This design was run with a modified .lib file in place of the original IHP SG13G2 PDK's. Gate delays, capacitances and power were changed (see the excerpt below), so these are not the results of the original IHP SG13G2. The PDK's .lef, .gds and wire RC files are unchanged.

## config.mk

```make
export PLATFORM = ihp-sg13g2
export DESIGN_NAME = fetch_unit
export DESIGN_NICKNAME = d
export VERILOG_FILES = /design/src/rtl/fetch_unit.sv
export SDC_FILE = /design/constraint.sdc
export NUM_CORES = 1
export LEC_CHECK = 0
export CORE_MARGIN = 24
export CORE_UTILIZATION = 25
export CTS_BUF_LIST = sg13g2_buf_16
export CTS_CLUSTER_DIAMETER = 120
export DETAILED_ROUTE_END_ITERATION = 6
export DONT_BUFFER_PORTS = 1
export GPL_TIMING_DRIVEN = 0
export LIB_FILES = /design/modified/sg13g2_stdcell_typ_1p20V_25C.lib
export SKIP_CTS_REPAIR_TIMING = 1
export SLEW_MARGIN = 10
export SYNTH_ARGS = -nofsm -noshare
export SYNTH_HDL_FRONTEND = slang
export SYNTH_SLANG_ARGS = --single-unit
```

## constraint.sdc

```tcl
create_clock -name clk -period 4.7 [get_ports clk]
set_input_delay 0.705 -clock clk [delete_from_list [all_inputs] [get_ports clk]]
set_output_delay 0.705 -clock clk [all_outputs]
set_load 0.005 [all_outputs]
```

## src/rtl/fetch_unit.sv

```systemverilog
// Instruction-fetch stage: owns the PC, feeds instruction_mem, and fills the IF/ID
// register while handling stall, branch/jump redirect with squash, and HALT.
module fetch_unit #(
  parameter int unsigned               PC_WIDTH    = 16,
  parameter int unsigned               INSTR_WIDTH = 16,
  parameter logic [PC_WIDTH-1:0]       RESET_PC    = 16'h0000,
  parameter logic [INSTR_WIDTH-1:0]    NOP_INSTR   = 16'h0000,
  parameter logic [INSTR_WIDTH-1:0]    HALT_INSTR  = 16'hFFFF
) (
  input  logic                   clk,
  input  logic                   rst,
  input  logic                   stall_i,
  input  logic                   branch_taken_i,
  input  logic [PC_WIDTH-1:0]    branch_target_i,
  input  logic                   jump_i,
  input  logic [PC_WIDTH-1:0]    jump_target_i,
  input  logic [INSTR_WIDTH-1:0] instr_in,
  output logic [PC_WIDTH-1:0]    pc_out,
  output logic [INSTR_WIDTH-1:0] if_id_instr,
  output logic [PC_WIDTH-1:0]    if_id_pc,
  output logic                   if_id_valid,
  output logic                   halted_o
);

  typedef enum logic [1:0] {BOOT, RUN, HALT} state_t;

  state_t                 state_q, state_d;
  logic [PC_WIDTH-1:0]    pc_q, pc_d;
  logic [INSTR_WIDTH-1:0] instr_q, instr_d;
  logic [PC_WIDTH-1:0]    ifpc_q, ifpc_d;
  logic                   valid_q, valid_d;

  logic                   redirect;
  logic [PC_WIDTH-1:0]    redirectTarget;

  // Branch outranks jump when both are asserted.
  assign redirect       = branch_taken_i | jump_i;
  assign redirectTarget = branch_taken_i ? branch_target_i : jump_target_i;

  always_ff @(posedge clk or posedge rst) begin
    if (rst) begin
      state_q <= BOOT;
      pc_q    <= RESET_PC;
      instr_q <= NOP_INSTR;
      ifpc_q  <= '0;
      valid_q <= 1'b0;
    end else begin
      state_q <= state_d;
      pc_q    <= pc_d;
      instr_q <= instr_d;
      ifpc_q  <= ifpc_d;
      valid_q <= valid_d;
    end
  end

  always_comb begin
    state_d = state_q;
    pc_d    = pc_q;
    instr_d = instr_q;
    ifpc_d  = ifpc_q;
    valid_d = valid_q;
    case (state_q)
      BOOT: begin
        state_d = RUN;
        if (redirect) pc_d = redirectTarget;
      end
      RUN: begin
        if (redirect) begin
          pc_d    = redirectTarget;
          instr_d = NOP_INSTR;
          ifpc_d  = '0;
          valid_d = 1'b0;
        end else if (!stall_i) begin
          instr_d = instr_in;
          ifpc_d  = pc_q;
          valid_d = 1'b1;
          // A HALT word is still delivered to decode, but the PC freezes on it.
          if (instr_in == HALT_INSTR) state_d = HALT;
          else                        pc_d    = pc_q + PC_WIDTH'(1);
        end
      end
      HALT: begin
        if (redirect) begin
          state_d = RUN;
          pc_d    = redirectTarget;
          instr_d = NOP_INSTR;
          ifpc_d  = '0;
          valid_d = 1'b0;
        end else begin
          valid_d = 1'b0;
        end
      end
      default: state_d = BOOT;
    endcase
  end

  assign pc_out      = pc_q;
  assign if_id_instr = instr_q;
  assign if_id_pc    = ifpc_q;
  assign if_id_valid = valid_q;
  assign halted_o    = (state_q == HALT);

endmodule

```

## ihp-sg13g2_excerpts/config.mk

```make
# Some lines of ihp-sg13g2/config.mk
# The design's config.mk overrides what is set with ?=.
export DONT_USE_CELLS += \
sg13g2_lgcp_1 \
sg13g2_sighold \
sg13g2_slgcp_1 \
sg13g2_dfrbp_2
export IO_PLACER_V ?= Metal2
export IO_PLACER_H ?= Metal3
export MIN_ROUTING_LAYER    ?= Metal2
export MAX_ROUTING_LAYER    ?= Metal5
```

## ihp-sg13g2_excerpts/tech.lef

```lef
# Some lines of ihp-sg13g2/lef/sg13g2_tech.lef
LAYER Metal2
  TYPE ROUTING ;
  DIRECTION VERTICAL ;
  PITCH 0.48 ;
  WIDTH 0.20 ;
END Metal2
LAYER Metal3
  TYPE ROUTING ;
  DIRECTION HORIZONTAL ;
  PITCH 0.42 ;
  WIDTH 0.20 ;
END Metal3
LAYER Metal4
  TYPE ROUTING ;
  DIRECTION VERTICAL ;
  PITCH 0.48 ;
  WIDTH 0.20 ;
END Metal4
LAYER Metal5
  TYPE ROUTING ;
  DIRECTION HORIZONTAL ;
  PITCH 0.42 ;
  WIDTH 0.20 ;
END Metal5
# Some lines of ihp-sg13g2/lef/sg13g2_stdcell.lef
SITE CoreSite
  CLASS CORE ;
  SIZE 0.48 BY 3.78 ;
END CoreSite
```

## ihp-sg13g2_excerpts/setRC.tcl

```tcl
# Some lines of ihp-sg13g2/setRC.tcl
# kohm/um and pF/um, for estimates until the routed wires are extracted.
set_layer_rc -layer Metal2 -resistance 2.53519E-03 -capacitance 1.69121E-04
set_layer_rc -layer Metal3 -resistance 1.54329E-03 -capacitance 1.82832E-04
set_layer_rc -layer Metal4 -resistance 6.31424E-04 -capacitance 1.66454E-04
set_layer_rc -layer Metal5 -resistance 6.84051E-04 -capacitance 8.57431E-05
set_wire_rc -signal -resistance 2.07259E-03 -capacitance 1.73072E-04
set_wire_rc -clock -resistance 2.48603E-03 -capacitance 1.44812E-04
```

## ihp-sg13g2_excerpts/modified/cells.lib

```liberty
/* modified .lib: these are not the original PDK's values */
/* Excerpt of the modified library that the flow read. It holds, for a selection of cell families,
   the type with the most total area after synthesis of run 1. Some cells of the worst setup path
   after synthesis of run 1 are included. Delay tables are given for some arcs of that path, cut to
   the rows and columns near its slews and loads. Of an arc's conditions, only those that set its
   delay on the path are kept. Further tables are examples, with their first few index points only.
   Everything else is left out. */
/* /design/modified/sg13g2_stdcell_typ_1p20V_25C.lib (modified) */
library (sg13g2_stdcell_typ_1p20V_25C) {
  delay_model : table_lookup;
  capacitive_load_unit (1,pf);
  leakage_power_unit : "1pW";
  time_unit : "1ns";
  voltage_unit : "1V";
  nom_voltage : 1.2;
  power_lut_template (POWER_7x7ds1) {
    variable_1 : input_transition_time;
    variable_2 : total_output_net_capacitance;
  }
  lu_table_template (TIMING_DELAY_7x7ds1) {
    variable_1 : input_net_transition;
    variable_2 : total_output_net_capacitance;
  }
  power_lut_template (passive_POWER_7x1ds1) {
    variable_1 : input_transition_time;
  }
  cell (sg13g2_a21o_1) {
    area : 12.7008;
    pin (X) {
      direction : "output";
      function : "((A1*A2)+B1)";
      timing () {
        related_pin : "A2";
        timing_sense : positive_unate;
        timing_type : combinational;
        when : "!B1";
        cell_rise (TIMING_DELAY_7x7ds1) {
          index_1 ("0.0186, 0.0966, 0.174");
          index_2 ("0.001, 0.0234");
          values ( \
            "0.123649, 0.226706", \
            "0.17215, 0.275826", \
            "0.20757, 0.312844" \
          );
        }
      }
    }
    pin (A1) {
      direction : "input";
      capacitance : 0.00236429;
      rise_capacitance : 0.00235768;
      fall_capacitance : 0.00237092;
    }
    pin (A2) {
      direction : "input";
      capacitance : 0.00244239;
      rise_capacitance : 0.00248071;
      fall_capacitance : 0.00240405;
    }
    pin (B1) {
      direction : "input";
      capacitance : 0.00228952;
      rise_capacitance : 0.00234549;
      fall_capacitance : 0.00223356;
    }
  }
  cell (sg13g2_a22oi_1) {
    area : 10.8486;
    cell_leakage_power : 95.8169;
    pin (Y) {
      direction : "output";
      function : "!((A1*A2)+(B1*B2))";
      internal_power () {
        related_pin : "B2";
        rise_power (POWER_7x7ds1) {
          index_1 ("0.0186, 0.0966, 0.174");
          index_2 ("0.001, 0.0234");
          values ( \
            "0.00143665, 0.00157231", \
            "0.00128964, 0.00144678", \
            "0.00131873, 0.001436" \
          );
        }
      }
    }
    pin (A1) {
      direction : "input";
      capacitance : 0.00270014;
      rise_capacitance : 0.0026801;
      fall_capacitance : 0.00272019;
    }
    pin (A2) {
      direction : "input";
      capacitance : 0.00269325;
      rise_capacitance : 0.00273794;
      fall_capacitance : 0.00264857;
    }
    pin (B1) {
      direction : "input";
      capacitance : 0.00264295;
      rise_capacitance : 0.00276229;
      fall_capacitance : 0.00252361;
    }
    pin (B2) {
      direction : "input";
      capacitance : 0.00262339;
      rise_capacitance : 0.00267855;
      fall_capacitance : 0.00256824;
    }
  }
  cell (sg13g2_and4_2) {
    area : 16.3296;
    cell_leakage_power : 78.8423;
    pin (X) {
      direction : "output";
      function : "(A*B*C*D)";
      timing () {
        related_pin : "A";
        timing_sense : positive_unate;
        timing_type : combinational;
        cell_rise (TIMING_DELAY_7x7ds1) {
          index_1 ("0.0186, 0.0966");
          index_2 ("0.001, 0.0468, 0.078");
          values ( \
            "0.160765, 0.273208, 0.326581", \
            "0.196875, 0.309565, 0.36328" \
          );
        }
      }
    }
    pin (A) {
      direction : "input";
      capacitance : 0.00253983;
      rise_capacitance : 0.0025305;
      fall_capacitance : 0.00254917;
    }
    pin (B) {
      direction : "input";
      capacitance : 0.00266706;
      rise_capacitance : 0.00270894;
      fall_capacitance : 0.00262519;
    }
    pin (C) {
      direction : "input";
      capacitance : 0.00266472;
      rise_capacitance : 0.00271651;
      fall_capacitance : 0.00261293;
    }
    pin (D) {
      direction : "input";
      capacitance : 0.0026719;
      rise_capacitance : 0.00273375;
      fall_capacitance : 0.00261004;
    }
  }
  cell (sg13g2_buf_2) {
    area : 9.072;
    pin (X) {
      direction : "output";
      function : "A";
      timing () {
        related_pin : "A";
        timing_sense : positive_unate;
        timing_type : combinational;
        cell_fall (TIMING_DELAY_7x7ds1) {
          index_1 ("0.0186, 0.0966");
          index_2 ("0.001, 0.0468");
          values ( \
            "0.0604372, 0.121342", \
            "0.0963554, 0.158548" \
          );
        }
      }
    }
    pin (A) {
      direction : "input";
      capacitance : 0.00233114;
      rise_capacitance : 0.00237007;
      fall_capacitance : 0.00229221;
    }
  }
  cell (sg13g2_buf_8) {
    area : 23.5872;
    cell_leakage_power : 401.76;
    pin (X) {
      direction : "output";
      function : "A";
      timing () {
        related_pin : "A";
        timing_sense : positive_unate;
        timing_type : combinational;
        cell_fall (TIMING_DELAY_7x7ds1) {
          index_1 ("0.0186, 0.0966");
          index_2 ("0.001, 0.1872");
          values ( \
            "0.0624104, 0.127298", \
            "0.099196, 0.165281" \
          );
        }
      }
    }
    pin (A) {
      direction : "input";
      capacitance : 0.00762354;
      rise_capacitance : 0.00775088;
      fall_capacitance : 0.00749622;
    }
  }
  cell (sg13g2_dfrbpq_1) {
    area : 48.9888;
    cell_leakage_power : 367.572;
    pin (Q) {
      direction : "output";
      function : "IQ";
      timing () {
        related_pin : "CLK";
        timing_sense : non_unate;
        timing_type : rising_edge;
        cell_rise (TIMING_DELAY_7x7ds1) {
          index_1 ("0.0186, 0.0966");
          index_2 ("0.001, 0.0234");
          values ( \
            "0.182885, 0.259221", \
            "0.226843, 0.303851" \
          );
        }
      }
    }
    pin (CLK) {
      direction : "input";
      capacitance : 0.00276968;
      rise_capacitance : 0.00296935;
      fall_capacitance : 0.00253673;
      internal_power () {
        rise_power (passive_POWER_7x1ds1) {
          index_1 ("0.0186, 0.0966");
          values ( \
            "0.0058548, 0.00565007" \
          );
        }
      }
    }
    pin (D) {
      direction : "input";
      capacitance : 0.00141962;
      rise_capacitance : 0.00140953;
      fall_capacitance : 0.00142972;
    }
    pin (RESET_B) {
      direction : "input";
      capacitance : 0.00508666;
      rise_capacitance : 0.00509659;
      fall_capacitance : 0.00507838;
    }
    ff (IQ,IQN) {
      clear : "RESET_B'";
      clocked_on : "CLK";
      next_state : "D";
    }
  }
  cell (sg13g2_inv_1) {
    area : 5.4432;
    cell_leakage_power : 32.7617;
    pin (Y) {
      direction : "output";
      function : "!(A)";
      timing () {
        related_pin : "A";
        timing_sense : negative_unate;
        timing_type : combinational;
        cell_rise (TIMING_DELAY_7x7ds1) {
          index_1 ("0.0186, 0.0966, 0.174");
          index_2 ("0.001, 0.0234");
          values ( \
            "0.0302301, 0.124798", \
            "0.0585551, 0.187247", \
            "0.0727052, 0.236714" \
          );
        }
      }
    }
    pin (A) {
      direction : "input";
      capacitance : 0.00220794;
      rise_capacitance : 0.00224778;
      fall_capacitance : 0.0021681;
    }
  }
  cell (sg13g2_mux2_1) {
    area : 18.144;
    cell_leakage_power : 172.437;
    pin (X) {
      direction : "output";
      function : "(!S*A0)+(S*A1)";
      timing () {
        related_pin : "A0";
        timing_sense : positive_unate;
        timing_type : combinational;
        cell_rise (TIMING_DELAY_7x7ds1) {
          index_1 ("0.0186, 0.0966");
          index_2 ("0.001, 0.0234, 0.039");
          values ( \
            "0.0777625, 0.147273, 0.190965", \
            "0.112718, 0.182556, 0.226343" \
          );
        }
      }
    }
    pin (A0) {
      direction : "input";
      capacitance : 0.00264152;
      rise_capacitance : 0.00268186;
      fall_capacitance : 0.00260118;
    }
    pin (A1) {
      direction : "input";
      capacitance : 0.00274038;
      rise_capacitance : 0.00278056;
      fall_capacitance : 0.0027002;
    }
    pin (S) {
      direction : "input";
      capacitance : 0.00479779;
      rise_capacitance : 0.00484176;
      fall_capacitance : 0.00475383;
    }
  }
  cell (sg13g2_nand2_1) {
    area : 7.2576;
    cell_leakage_power : 38.1854;
    pin (Y) {
      direction : "output";
      function : "!(A*B)";
      timing () {
        related_pin : "A";
        timing_sense : negative_unate;
        timing_type : combinational;
        cell_rise (TIMING_DELAY_7x7ds1) {
          index_1 ("0.0186, 0.0966, 0.174");
          index_2 ("0.001, 0.0234");
          values ( \
            "0.0397565, 0.152006", \
            "0.0764848, 0.226648", \
            "0.0948138, 0.285789" \
          );
        }
      }
    }
    pin (A) {
      direction : "input";
      capacitance : 0.00207787;
      rise_capacitance : 0.0021079;
      fall_capacitance : 0.00204784;
    }
    pin (B) {
      direction : "input";
      capacitance : 0.00214425;
      rise_capacitance : 0.00222914;
      fall_capacitance : 0.00205934;
    }
  }
  cell (sg13g2_nor2_1) {
    area : 7.2576;
    cell_leakage_power : 46.4372;
    pin (Y) {
      direction : "output";
      function : "!(A+B)";
      timing () {
        related_pin : "A";
        timing_sense : negative_unate;
        timing_type : combinational;
        cell_rise (TIMING_DELAY_7x7ds1) {
          index_1 ("0.0186, 0.0966");
          index_2 ("0.001, 0.0234, 0.039");
          values ( \
            "0.0478206, 0.197125, 0.299473", \
            "0.0747961, 0.232606, 0.335298" \
          );
        }
      }
    }
    pin (A) {
      direction : "input";
      capacitance : 0.00273661;
      rise_capacitance : 0.00271096;
      fall_capacitance : 0.00276226;
    }
    pin (B) {
      direction : "input";
      capacitance : 0.00262715;
      rise_capacitance : 0.00269349;
      fall_capacitance : 0.00256081;
    }
  }
  cell (sg13g2_o21ai_1) {
    area : 9.072;
    cell_leakage_power : 74.7176;
    pin (Y) {
      direction : "output";
      function : "!((A1+A2)*B1)";
      timing () {
        related_pin : "B1";
        timing_sense : negative_unate;
        timing_type : combinational;
        when : "(!A1 * A2)";
        cell_rise (TIMING_DELAY_7x7ds1) {
          index_1 ("0.0186, 0.0966, 0.174");
          index_2 ("0.001, 0.0234");
          values ( \
            "0.0269976, 0.106979", \
            "0.0514918, 0.151674", \
            "0.0643877, 0.188953" \
          );
        }
      }
      internal_power () {
        related_pin : "B1";
        rise_power (POWER_7x7ds1) {
          index_1 ("0.0186, 0.0966, 0.174");
          index_2 ("0.001, 0.0234");
          values ( \
            "0.00122556, 0.00159721", \
            "0.00111457, 0.0014264", \
            "0.00122187, 0.00132172" \
          );
        }
      }
    }
    pin (A1) {
      direction : "input";
      capacitance : 0.00306811;
      rise_capacitance : 0.0031524;
      fall_capacitance : 0.00298382;
    }
    pin (A2) {
      direction : "input";
      capacitance : 0.00303995;
      rise_capacitance : 0.00321006;
      fall_capacitance : 0.00286983;
    }
    pin (B1) {
      direction : "input";
      capacitance : 0.00292076;
      rise_capacitance : 0.00300265;
      fall_capacitance : 0.00283887;
    }
  }
  cell (sg13g2_or2_1) {
    area : 9.072;
    cell_leakage_power : 65.4901;
    pin (X) {
      direction : "output";
      function : "(A+B)";
      timing () {
        related_pin : "A";
        timing_sense : positive_unate;
        timing_type : combinational;
        cell_fall (TIMING_DELAY_7x7ds1) {
          index_1 ("0.0186, 0.0966");
          index_2 ("0.001, 0.0234");
          values ( \
            "0.143729, 0.243933", \
            "0.189236, 0.290715" \
          );
        }
      }
    }
    pin (A) {
      direction : "input";
      capacitance : 0.00219719;
      rise_capacitance : 0.00218878;
      fall_capacitance : 0.00220559;
    }
    pin (B) {
      direction : "input";
      capacitance : 0.00204444;
      rise_capacitance : 0.00209057;
      fall_capacitance : 0.00199829;
    }
  }
}
```

Results with the modified .lib:
# Word-level counts from Yosys, hierarchy flattened
# Cells that the tools add are included.
dict set report word_totals {
  reg_bits 51
  out_inout_bits 50
  wordCells 46
}
dict set report op_classes {
  addsub 1
  eq_ne 10
  mux 21
  bitwise 1
  n_reduce_logical 8
}
# op count
set op_table {}
lappend op_table {{$mux 16} 10}
lappend op_table {{$pmux 16 s2} 3}
lappend op_table {{$add 16x1->16 const B} 1}
lappend op_table {{$eq 16x16->1 const B} 1}
lappend op_table {{$mux 2} 4}
lappend op_table {{$reduce_and 4->1} 2}
lappend op_table {{$ne 2x2->1 const B} 3}
lappend op_table {{$ne 3x3->1 const B} 2}
lappend op_table {{$pmux 2 s3} 1}
lappend op_table {{$ne 2x1->1 const B} 2}
lappend op_table {{$reduce_bool 2->1} 2}
lappend op_table {{$reduce_and 3->1} 1}
lappend op_table {{$eq 2x1->1 const B} 1}
lappend op_table {{$eq 2x2->1 const B} 1}
lappend op_table {{$logic_not 2->1} 1}
lappend op_table {{$mux 1} 2}
lappend op_table {{$pmux 1 s2} 1}
lappend op_table {{$reduce_and 2->1} 1}
lappend op_table {{$reduce_or 2->1} 1}
lappend op_table {{$or 1x1->1} 1}

# Longest topological paths before layout
# Gate-level depths: netlist of run 1.
dict set report logic_depth {
  word_depth 5
  depth_mapped 9
}

# Worst setup path before layout of run 1
# Ideal clock, no wire load.
dict set report synth_path {
  path_kind {in2reg}
  startpoint {input branch_taken_i}
  endpoint {register pc_q[12] (netlist: pc_out[12])}
  t_arrival_ns 1.856
  required_ns 4.560
  setup_slack_ns 2.703
  path_stages 8
  path_buffers 3
  cell_sequence {buf_2 -> or2_1 -> buf_2 -> or2_2 -> buf_8 -> or4_1 -> o21ai_1 -> a21o_1}
}
dict set report synth_between {
  elab_chain_cells 3
  elab_cells_between_ends 9
  classes_between {eq/ne (3); mux (4); bitwise (1); reduce/logical (1)}
}
# item line
set synth_rtl {}
lappend synth_rtl {{from (decl)} 13} ;# input logic branch_taken_i,
lappend synth_rtl {{$or 1x1->1 or $mux 16 (tied branches)} {37, 38}}
lappend synth_rtl {{$ne 3x3->1 (no line), or another cell as far along} --}
lappend synth_rtl {{$reduce_and 4->1 (no line) or $pmux 16 s2 (tied branches)} --}
lappend synth_rtl {{to (signal assigned)} 49} ;# pc_q <= pc_d;
lappend synth_rtl {{to (decl)} 28} ;# logic [PC_WIDTH-1:0] pc_q, pc_d;
# Parallel ways exist; a longest one is shown, timed or not. The select of a mux whose other input is x is not followed.
# A chain may end at the register's enable or synchronous reset.

# Worst setup path after layout of run 1
dict set report layout_path {
  startpoint {input branch_taken_i}
  endpoint {register pc_q[5] (netlist: pc_out[5])}
}
# The elaborated chain is that of the path after synthesis.

# Cells and area after synthesis of run 1, for the excerpt's cell types
# lib_cell count total_area_um2
set synth_cells_by_type {}
lappend synth_cells_by_type {dfrbpq_1 51 2498.4}
lappend synth_cells_by_type {a22oi_1 33 358.0}
lappend synth_cells_by_type {o21ai_1 39 353.8}
lappend synth_cells_by_type {inv_1 36 196.0}
lappend synth_cells_by_type {nand2_1 26 188.7}
lappend synth_cells_by_type {mux2_1 10 181.4}
lappend synth_cells_by_type {buf_8 3 70.8}
lappend synth_cells_by_type {buf_2 7 63.5}
lappend synth_cells_by_type {a21o_1 4 50.8}
lappend synth_cells_by_type {nor2_1 6 43.5}
lappend synth_cells_by_type {and4_2 2 32.7}
lappend synth_cells_by_type {or2_1 2 18.1}
lappend synth_cells_by_type {{other types (15)} 71 700.4}
lappend synth_cells_by_type {{all cells} 290 4756.1}

# Worst setup path after synthesis of run 1, arc by arc
# Ideal clock, no wire load.
dict set report synth_path_start {
  path_kind {in2reg}
  input_arrival_ns 0.7050
}
# lib_cell arc edge_in_out input_slew_ns load_cap_pF arc_delay_ns
set synth_path_arcs {}
lappend synth_path_arcs {buf_2 A->X fall->fall 0.0000 0.0186 0.0752}
lappend synth_path_arcs {or2_1 A->X fall->fall 0.0404 0.0023 0.1622}
lappend synth_path_arcs {buf_2 A->X fall->fall 0.0405 0.0232 0.1002}
lappend synth_path_arcs {or2_2 A->X fall->fall 0.0478 0.0075 0.2220}
lappend synth_path_arcs {buf_8 A->X fall->fall 0.0678 0.0185 0.0918}
lappend synth_path_arcs {or4_1 B->X fall->fall 0.0240 0.0028 0.2950}
lappend synth_path_arcs {o21ai_1 B1->Y fall->rise 0.0652 0.0025 0.0477}
lappend synth_path_arcs {a21o_1 A2->X rise->rise 0.0694 0.0014 0.1572}
dict set report synth_path_end {
  t_arrival_ns 1.8562
  required_ns 4.5595
  setup_slack_ns 2.7033
}

Results with the modified .lib:
==> results by group, run 1 <==
Run status
  • Run status: finished clean

Floorplanning
  • Row cnt: 35
  • Core outline area: 18,200 um^2
  • Die X: 186 um
  • Tap cells: 0
  • Io pins: 103
  • Initial Utilization: 0.261
  • Vert. Die Dim: 186 um
  • Die area: 34,600 um^2

Pwr
  • Proportion of power drawn by flip-flops and latches: 0.459
  • Leak: 541 nW
  • P_sw: 0.000194 W
  • Comb power frac: 0.076
  • Power density over the cells: 144 nW/um^2
  • Clock share of power: 0.465
  • Internal Power: 0.000577 W
  • VDD IR-drop max: 0.00232 V
  • Sw Ratio: 0.251

GRT
  • Vias in the first global route: 2,343
  • First-pass GRT wire length: 18.6 mm
  • Gr ovfl total: 0
  • Initial antenna violation count: 0
  • Largest net degree at the start of global routing: 10
  • GRT Util Overall: 0.0510

Clock tree
  • CTS tree: built
  • Clock transition at path regs: 20 ps
  • Num CTS Buffers: 9
  • Sink Count: 51
  • Clock insertion delay at the later pin of the skew report: 160 ps
  • H-tree depth: 3
  • Clock Tree Buf Depth: 2
  • Clk Tree Root Cell: buf_16

Timing
  • Slew @ Worst Pin: 458 ps
  • Worst slew margin: 0.817
  • Clock Skews: 3.33 ps
  • Hold Fails Final Rpt: 0
  • Fmax: 0.428 GHz
  • Hold WS: 376 ps
  • Fin Setup TNS: 0 ps
  • RSZ-0062 raised after global routing: no
  • Max-fanout violation count: 0
  • Final slew viol count: 0
  • Min cycle time layout: 2330 ps
  • Final setup violation count: 0
  • Final period util: 0.497

Placed design
  • Post-Place Cells: 314
  • Routability cong.: 0.550
  • HPWL after DPL: 10.8 mm
  • Port buffer count: 0

Logic synthesis
  • Avg Cell Area, Syn: 16.4 um^2
  • Top post-synthesis cells by count: 51 x dfrbpq_1, 39 x o21ai_1, 36 x inv_1
  • Post-Syn Nets: 343
  • Seq/Total Area, Yosys: 0.525
  • Post-synthesis compound-gate area fraction: 0.203
  • Largest family of logic cells by synthesized area: compound AO/OA/AOI/OAI gates
  • Synthesized flop and latch total: 51
  • Top_reg_cell synth: dfrbpq_1
  • Top-area cell type share of the netlist area: 0.525
  • Simple logic cell fraction of the synthesized area: 0.147
  • Synth top area cells: dfrbpq_1 53%, a22oi_1 7.5%, o21ai_1 7.4%
  • Syn Inst Count: 290
  • Synth cell types: 27
  • Xor/xnor share of the synthesized area: 0
  • Post-Synthesis Cell Area: 4760 um^2
  • Multiplexer area fraction after synthesis: 0.0381
  • Ys Warns: 1
  • Count leader, synth: dfrbpq_1
  • Synth area leader: dfrbpq_1

Critical path
  • Crit-path most repeated cell: buf_2
  • Endpoint class of the critical path: register
  • CP max stage delay: 260 ps
  • Worst-path cell chain: buf_2 -> or2_1 -> buf_2 -> nor3_1 -> a221oi_1 -> buf_4 -> buf_2 -> buf_1 -> buf_2 -> buf_1 -> a21oi_1
  • CP max-delay cell: a221oi_1
  • CP max FO: 8
  • Critical Path Start Type: input pin
  • Worst Path Arrival: 2320 ps
  • Critical path type: in2reg
  • Worst Path Required: 4690 ps

Detailed routing
  • Metal3 wire len: 6.74 mm
  • Starting DRT DRC Count: 154
  • DRT Wirelength: 13.0 mm
  • Vias per inst: 6.90
  • DRT Metal2 WL: 6.09 mm
  • Metal4 wire len: 186 um
  • Routed wire per std cell: 39.7 um
  • Max layer used: Metal4
  • Via count: 2,264
  • Drt pass-1 iters: 4
  • Antenna violation net count after detailed routing: 0
  • Drt drc: 0

Finish
  • Ant. Diodes: 0
  • Area occupied by registers: 2500 um^2
  • Fin cells: 328
  • Area of the multi-input gates: 1850 um^2
  • Layout cell share with drive strength beyond 1: 0.0823
  • Final nets: 378
  • Fillers: 1,196
  • Area growth syn-to-layout: 12.8%

Worst hold path
  • Hold Path Class: reg2reg

Flow run
  • Number of max-cap violations: 0
## registers in the layout, indices dropped and copies added (netlist names)
register / flops
pc_out: 16
state_q: 2
if_id_valid: 1
if_id_pc: 16
if_id_instr: 16
## metrics by stage
step / util / cell area (um^2) / power [W] / setup slack, ps
after floorplan: - / 4760 / 0.000384 / 2400
after detailed placement: 0.271 / 4930 / 0.000418 / 2140
after CTS: 0.294 / 5370 / 0.000781 / 2320
after global routing: 0.294 / 5370 / 0.000808 / 2150
after global placement: 0.261 / 4760 / 0.000412 / 1870
final: 0.294 / 5370 / 0.000772 / 2370
## per-layer routing
metal,track usage,up-vias
Metal1,-,1140
Metal2,0.115,1069
Metal3,0.0910,55
Metal4,0,0
Metal5,0,-
## logic make-up (layout without fill, tap and decap cells)
group	count (synthesis)	count (layout)
flip-flops	51	51
AO/OA/AOI/OAI	98	98
buffers and inverters	55	93
AND/OR/NAND/NOR	76	76
multiplexers	10	10
## worst paths after layout
kind                                 from        endpoint  slack (ps)  depth (start not counted)
max                        branch_taken_i       pc_out[5]        2370                         11
min                        if_id_instr[6]  if_id_instr[6]         380                          2
max reg2reg                     pc_out[0]      pc_out[15]        2750                          5
min reg2reg                if_id_instr[6]  if_id_instr[6]         380                          2
max in group asynchronous             rst    if_id_pc[15]        3270                          4
min in group asynchronous             rst     if_id_valid         870                          2
## placed cells by master, fill, tap and decap left out, drive strengths merged, types with 10 or more instances in the layout
cell,netlist,routed
a21oi,21,21
nand3,10,10
dfrbpq,51,51
nand2,26,26
nand4,10,10
inv,36,41
a22oi,33,33
buf,19,52
o21ai,39,39
mux2,10,10
## worst max-delay path: cells and delay by family
kind | cells | cell delay (ps)
AO/OA/AOI/OAI | 2 | 410
AND/OR/NAND/NOR | 2 | 230
buffers and inverters | 7 | 970
## power groups by stage
stage	sequential [W]	clock, W	combinational, W
finish	0.000354	0.000359	0.0000587
global route	0.000360	0.000380	0.0000673
CTS	0.000357	0.000365	0.0000593
detailed placement	0.000359	0	0.0000590
global placement	0.000359	0	0.0000528
floorplan	0.000344	0	0.0000405
## cell type report
class                   count  share of cell area
clock buffers               9              0.0761
flip-flops and latches     51               0.466
plain buffers              19              0.0399
repair buffers             24              0.0325
inverters                  36              0.0365
clock inverters             5             0.00507
multi-input cells         184               0.344
Power figures use the tool's default switching activity.
==> run 2, diff against run 1 <==
Settings changed: ABC_AREA set to 1.
Clock period 4.7 ns to 2.2 ns, I/O delays scaled along.
Results with the modified .lib:
==> run 2 against run 1 <==
Effect of this change: area after synthesis decreased by 0.53%; clock power rose by 110%; cell area is 1.8% higher; critical path type is now reg2reg; clock skew down 1.7 ps; die area shrank 0.39%; combinational power grew to 12 times the previous value; register-to-register slack got worse by 2700 ps; synthesized cell count up 10%.
==> results by group, run 2 <==
Placed design
  • Placed Area: 4900 um^2
  • Post-Place Cells: 342
  • Port buffer count: 0
  • HPWL after DPL: 11.3 mm
  • Routability cong.: 0.506

Pwr
  • Power density over the cells: 467 nW/um^2
  • Proportion of power drawn by flip-flops and latches: 0.425
  • Internal Power: 0.00161 W
  • Comb power frac: 0.278
  • P_sw: 0.000945 W
  • VDD IR-drop max: 0.00256 V
  • Clock share of power: 0.298
  • Sw Ratio: 0.370
  • Leak: 529 nW

Timing
  • Max-fanout violation count: 0
  • Hold Fails Final Rpt: 0
  • Clock Skews: 1.58 ps
  • Final slew viol count: 0
  • Fin Setup TNS: 0 ps
  • Final setup violation count: 0
  • Worst slew margin: 0.878
  • Slew @ Worst Pin: 307 ps
  • Min cycle time layout: 2140 ps
  • Final period util: 0.973
  • Hold WS: 306 ps
  • RSZ-0062 raised after global routing: yes
  • Fmax: 0.467 GHz

Critical path
  • Worst Path Required: 2210 ps
  • Worst Path Arrival: 2150 ps
  • Critical path type: reg2reg
  • Critical Path Start Type: register
  • Endpoint class of the critical path: register
  • CP max FO: 4

Clock tree
  • Clock transition at path regs: 20 ps
  • Num CTS Buffers: 9
  • Clock Tree Buf Depth: 2
  • CTS tree: built
  • Sink Count: 51
  • Clk Tree Root Cell: buf_16
  • H-tree depth: 3
  • Clock insertion delay at the later pin of the skew report: 160 ps

Logic synthesis
  • Synth cell types: 26
  • Seq/Total Area, Yosys: 0.528
  • Top-area cell type share of the netlist area: 0.528
  • Ys Warns: 1
  • Synth top area cells: dfrbpq_1 53%, o21ai_1 9.6%, nand2_1 6.1%
  • Synth area leader: dfrbpq_1
  • Syn Inst Count: 319
  • Post-Syn Nets: 372
  • Post-Synthesis Cell Area: 4730 um^2
  • Top post-synthesis cells by count: 51 x dfrbpq_1, 51 x inv_1, 50 x o21ai_1
  • Synthesized flop and latch total: 51
  • Top_reg_cell synth: dfrbpq_1
  • Avg Cell Area, Syn: 14.8 um^2

Flow run
  • Number of max-cap violations: 0

Finish
  • Ant. Diodes: 0
  • Post-route cell area: 5460 um^2
  • Fin cells: 367
  • Commonest non-fill, non-tap cell in the layout: inv_1
  • Most frequent cells in the layout: 54 x inv_1, 50 x o21ai_1, 49 x dfrbpq_1
  • Layout cell share with drive strength beyond 1: 0.112
  • Final nets: 417
  • Post-layout util: 0.301
  • Area growth syn-to-layout: 15.5%

Detailed routing
  • Vias per inst: 6.25
  • Drt pass-1 iters: 4
  • Drt drc: 0
  • Starting DRT DRC Count: 153
  • Via count: 2,293
  • Antenna violation net count after detailed routing: 0
  • DRT Wirelength: 13.7 mm
  • Routed wire per std cell: 37.2 um

GRT
  • GRT Util Overall: 0.0535
  • First-pass GRT wire length: 19.3 mm
  • Initial antenna violation count: 0
  • Vias in the first global route: 2,345
  • Largest net degree at the start of global routing: 9
  • Gr ovfl total: 0

Run status
  • Run status: finished clean

Floorplanning
  • Tap cells: 0
  • Row cnt: 35
  • Initial Utilization: 0.261
  • Core outline area: 18,200 um^2
  • Die X: 186 um
  • Die area: 34,400 um^2
  • Vert. Die Dim: 186 um
  • Io pins: 103

Worst hold path
  • Hold Path Class: in2reg
## run 2: layout make-up
class	instances	area [um^2]
Multi-Input combinational cell	200	1840
Sequential cell	51	2500
Fill cell	1239	12700
Clock buffer	9	408
Inverter	56	332
Clock inverter	5	27.2
Timing Repair Buffer	34	261
Buffer	12	96.2
## run 2: logic make-up (layout without fill, tap and decap cells)
family	after synthesis	count (layout)	share of synthesized area
and+or+nand+nor	111	111	0.203
AOI/OAI and AO/OA	87	87	0.174
buffers and inverters	68	116	0.0874
DFF	51	51	0.528
xor gates and xnor gates	1	1	0.00307
muxes	1	1	0.00383
## run 2: stage by stage
step	setup slack [ps]	total power (W)
final	59.5	0.00255
after global routing	-96.6	0.00278
after CTS	-167	0.00254
after detailed placement	-244	0.00176
after global placement	-217	0.00169
after floorplan	277	0.00143
## run 2: per-layer routing
layer   up-vias  share of wire  wire (um)  track usage
Metal1     1172              -          -            -
Metal2     1055           0.55       7490        0.137
Metal3       64           0.42       5680       0.0803
Metal4        2          0.035        482      0.00419
Metal5        -       0.000073          1            0
## run 2: worst paths after layout
| path | startpoint | endpoint | slack [ps] | depth (start not counted) |
|---|---|---|---|---|
| hold reg to reg | state_q[0] | state_q[0] | 340 | 1 |
| hold / removal | instr_in[8] | if_id_instr[8] | 310 | 2 |
| min in group asynchronous | rst | if_id_instr[14] | 530 | 2 |
| setup / recovery | pc_out[0] | pc_out[14] | 60 | 11 |
| setup reg to reg | pc_out[0] | pc_out[14] | 60 | 11 |
| max in group asynchronous | rst | if_id_instr[4] | 1070 | 4 |
## run 2: power groups by stage
stage / registers (W) / logic [W] / clock network (W)
after global placement: 0.00111 / 0.000578 / 0
after CTS: 0.00111 / 0.000651 / 0.000775
after detailed placement: 0.00112 / 0.000643 / 0
final: 0.00108 / 0.000708 / 0.000760
after floorplan: 0.000999 / 0.000433 / 0
after global routing: 0.00114 / 0.000825 / 0.000812
## run 2: worst max-delay path, stage by stage (launching register included)
cell and delay (ps):
dfrbpq_2 240, nand2_2 160, nor4_2 260, nand2_2 200, nor4_2 210, nand2_2 200, nor3_2 150, nand2_2 170
nor2_1 90, nor2_1 70, o21ai_1 100, nor2b_1 120
==> run 3, diff against run 2 <==
Settings changed: CAP_MARGIN set to 20, REMOVE_ABC_BUFFERS set to 1.
Results with the modified .lib:
==> run 3 against run 2 <==
Effect of this change: non-clock buffer count is 2 lower; clock power rose by 1%; first-iteration DRC count shrank 27%; die area unchanged; clock-buffer cell count is the same; total power is essentially flat; largest cell class unchanged; highest routed layer is now Metal4.
==> results by group, run 3 (synthesized netlist as in run 2, its figures left out) <==
Worst hold path
  • HP Start: instr_in[12]
  • Hold path depth: 2
  • Hold Path Class: in2reg
  • Hold endpoint: if_id_instr[12]

Floorplanning
  • Die X: 186 um
  • Vert. Die Dim: 186 um
  • Core outline area: 18,200 um^2
  • Io pins: 103
  • Die area: 34,400 um^2
  • Tap cells: 0
  • Initial Utilization: 0.261
  • Row cnt: 35

Critical path
  • R2r startpoint: pc_out[0]
  • Endpoint class of the critical path: register
  • Worst-path cell chain: nand2_2 -> nor4_2 -> buf_2 -> nand2_2 -> nor4_2 -> nand2_2 -> nor3_2 -> nand2_2 -> nor2_1 -> nor2_1 -> o21ai_1 -> nor2b_1
  • CP max FO: 4
  • Crit-path most repeated cell: nand2_2
  • Worst Path Arrival: 2050 ps
  • Critical path type: reg2reg
  • CP max stage delay: 240 ps
  • RR Endpoint: pc_out[14]
  • Critical Path Start Type: register
  • Worst Path Required: 2220 ps
  • CP max-delay cell: dfrbpq_2
  • Crit. Startpoint: pc_out[0]
  • Register-to-register setup slack: 170 ps
  • Register-to-Register Path Depth: 12

GRT
  • Vias in the first global route: 2,285
  • Gr ovfl total: 0
  • GRT Util Overall: 0.0509
  • First-pass GRT wire length: 18.4 mm
  • Largest net degree at the start of global routing: 15
  • Initial antenna violation count: 0

Detailed routing
  • Starting DRT DRC Count: 111
  • DRT Wirelength: 13.1 mm
  • Metal3 wire len: 6.04 mm
  • Via count: 2,265
  • Metal4 wire len: 241 um
  • Antenna violation net count after detailed routing: 0
  • Vias per inst: 6.21
  • Drt drc: 0
  • Drt pass-1 iters: 4
  • DRT Metal2 WL: 6.79 mm
  • Max layer used: Metal4
  • Routed wire per std cell: 35.8 um

Clock tree
  • Sink Count: 51
  • H-tree depth: 3
  • Clock insertion delay at the later pin of the skew report: 160 ps
  • Clock transition at path regs: 20 ps
  • CTS tree: built
  • Clk Tree Root Cell: buf_16
  • Num CTS Buffers: 9
  • Clock Tree Buf Depth: 2

Timing
  • Clock Skews: 8.53 ps
  • Max-fanout violation count: 0
  • Final setup margin: 171 ps
  • Final slew viol count: 0
  • Final period util: 0.922
  • Hold Fails Final Rpt: 0
  • Worst slew margin: 0.865
  • Final setup violation count: 0
  • Slew @ Worst Pin: 340 ps
  • RSZ-0062 raised after global routing: yes
  • Hold WS: 306 ps
  • Min cycle time layout: 2030 ps
  • Fin Setup TNS: 0 ps
  • Fmax: 0.493 GHz

Finish
  • Area growth syn-to-layout: 16.0%
  • Layout cell share with drive strength beyond 1: 0.121
  • Final nets: 415
  • Area occupied by registers: 2500 um^2
  • Most frequent cells in the layout: 54 x inv_1, 50 x o21ai_1, 49 x dfrbpq_1
  • Commonest non-fill, non-tap cell in the layout: inv_1
  • Area of the multi-input gates: 1860 um^2
  • Ant. Diodes: 0
  • Fillers: 1,264

Run status
  • Run status: finished clean

Pwr
  • Power density over the cells: 465 nW/um^2
  • VDD IR-drop max: 0.00350 V
  • Leak: 524 nW
  • Power Total: 0.00255 W

Flow run
  • Number of max-cap violations: 0

Placed design
  • Routability cong.: 0.520
  • DP Worst Slack: -1080 ps
  • HPWL after DPL: 10.9 mm
  • Port buffer count: 0
run 3: cell types whose count changed in the layout (fill, tap and decap cells not counted):
| cell | previous run | this run |
|---|---|---|
| inv_4 | 4 | 2 |
| a21oi_2 | 1 | 3 |
| buf_4 | 2 | 1 |
| a21oi_1 | 24 | 22 |
| buf_2 | 5 | 4 |
| buf_1 | 39 | 37 |
| inv_2 | 3 | 5 |
| nor4_1 | 1 | 0 |
| buf_8 | 0 | 2 |
| nor4_2 | 2 | 3 |
run 3: worst max-delay path by stage:
stage                            end  slack [ps]
after CTS                 pc_out[10]       -1030
after floorplan           pc_out[10]        -330
final                     pc_out[14]         170
after global routing      pc_out[12]         -40
after detailed placement  pc_out[10]       -1080
after global placement    pc_out[10]       -2080
run 3: layer usage:
metal   up-vias  track usage
Metal5        -            0
Metal2     1064        0.121
Metal4        0            0
Metal1     1163            -
Metal3       38       0.0863
run 3: area by class of cell:
type,count,share of cell area
inverters,56,0.0592
multi-input cells,200,0.339
clock inverters,5,0.00496
clock buffers,9,0.0744
repair buffers,44,0.0668
flip-flops and latches,51,0.456
run 3: where the power goes:
group          switching [W]  internal, W
combinational       0.000495     0.000222
sequential          0.000169     0.000900
clock               0.000275     0.000493
total               0.000939      0.00161
run 3: metrics by stage:
| step | std cells | cell area [um^2] | utilization |
|---|---|---|---|
| 4_1_cts | 350 | 5280 | 0.291 |
| 5_1_grt | 365 | 5490 | 0.302 |
| 2_1_floorplan | 307 | 4640 | - |
| 6_report | 365 | 5490 | 0.302 |
| 3_3_place_gp | 307 | 4640 | 0.255 |
| 3_5_place_dp | 336 | 4850 | 0.267 |
run 3: worst max-delay path, delay by kind of cell (launching register included):
family          cells  cell delay (ps)
buf+inv             1              120
flops               1              240
simple gates       10             1430
compound gates      1               90
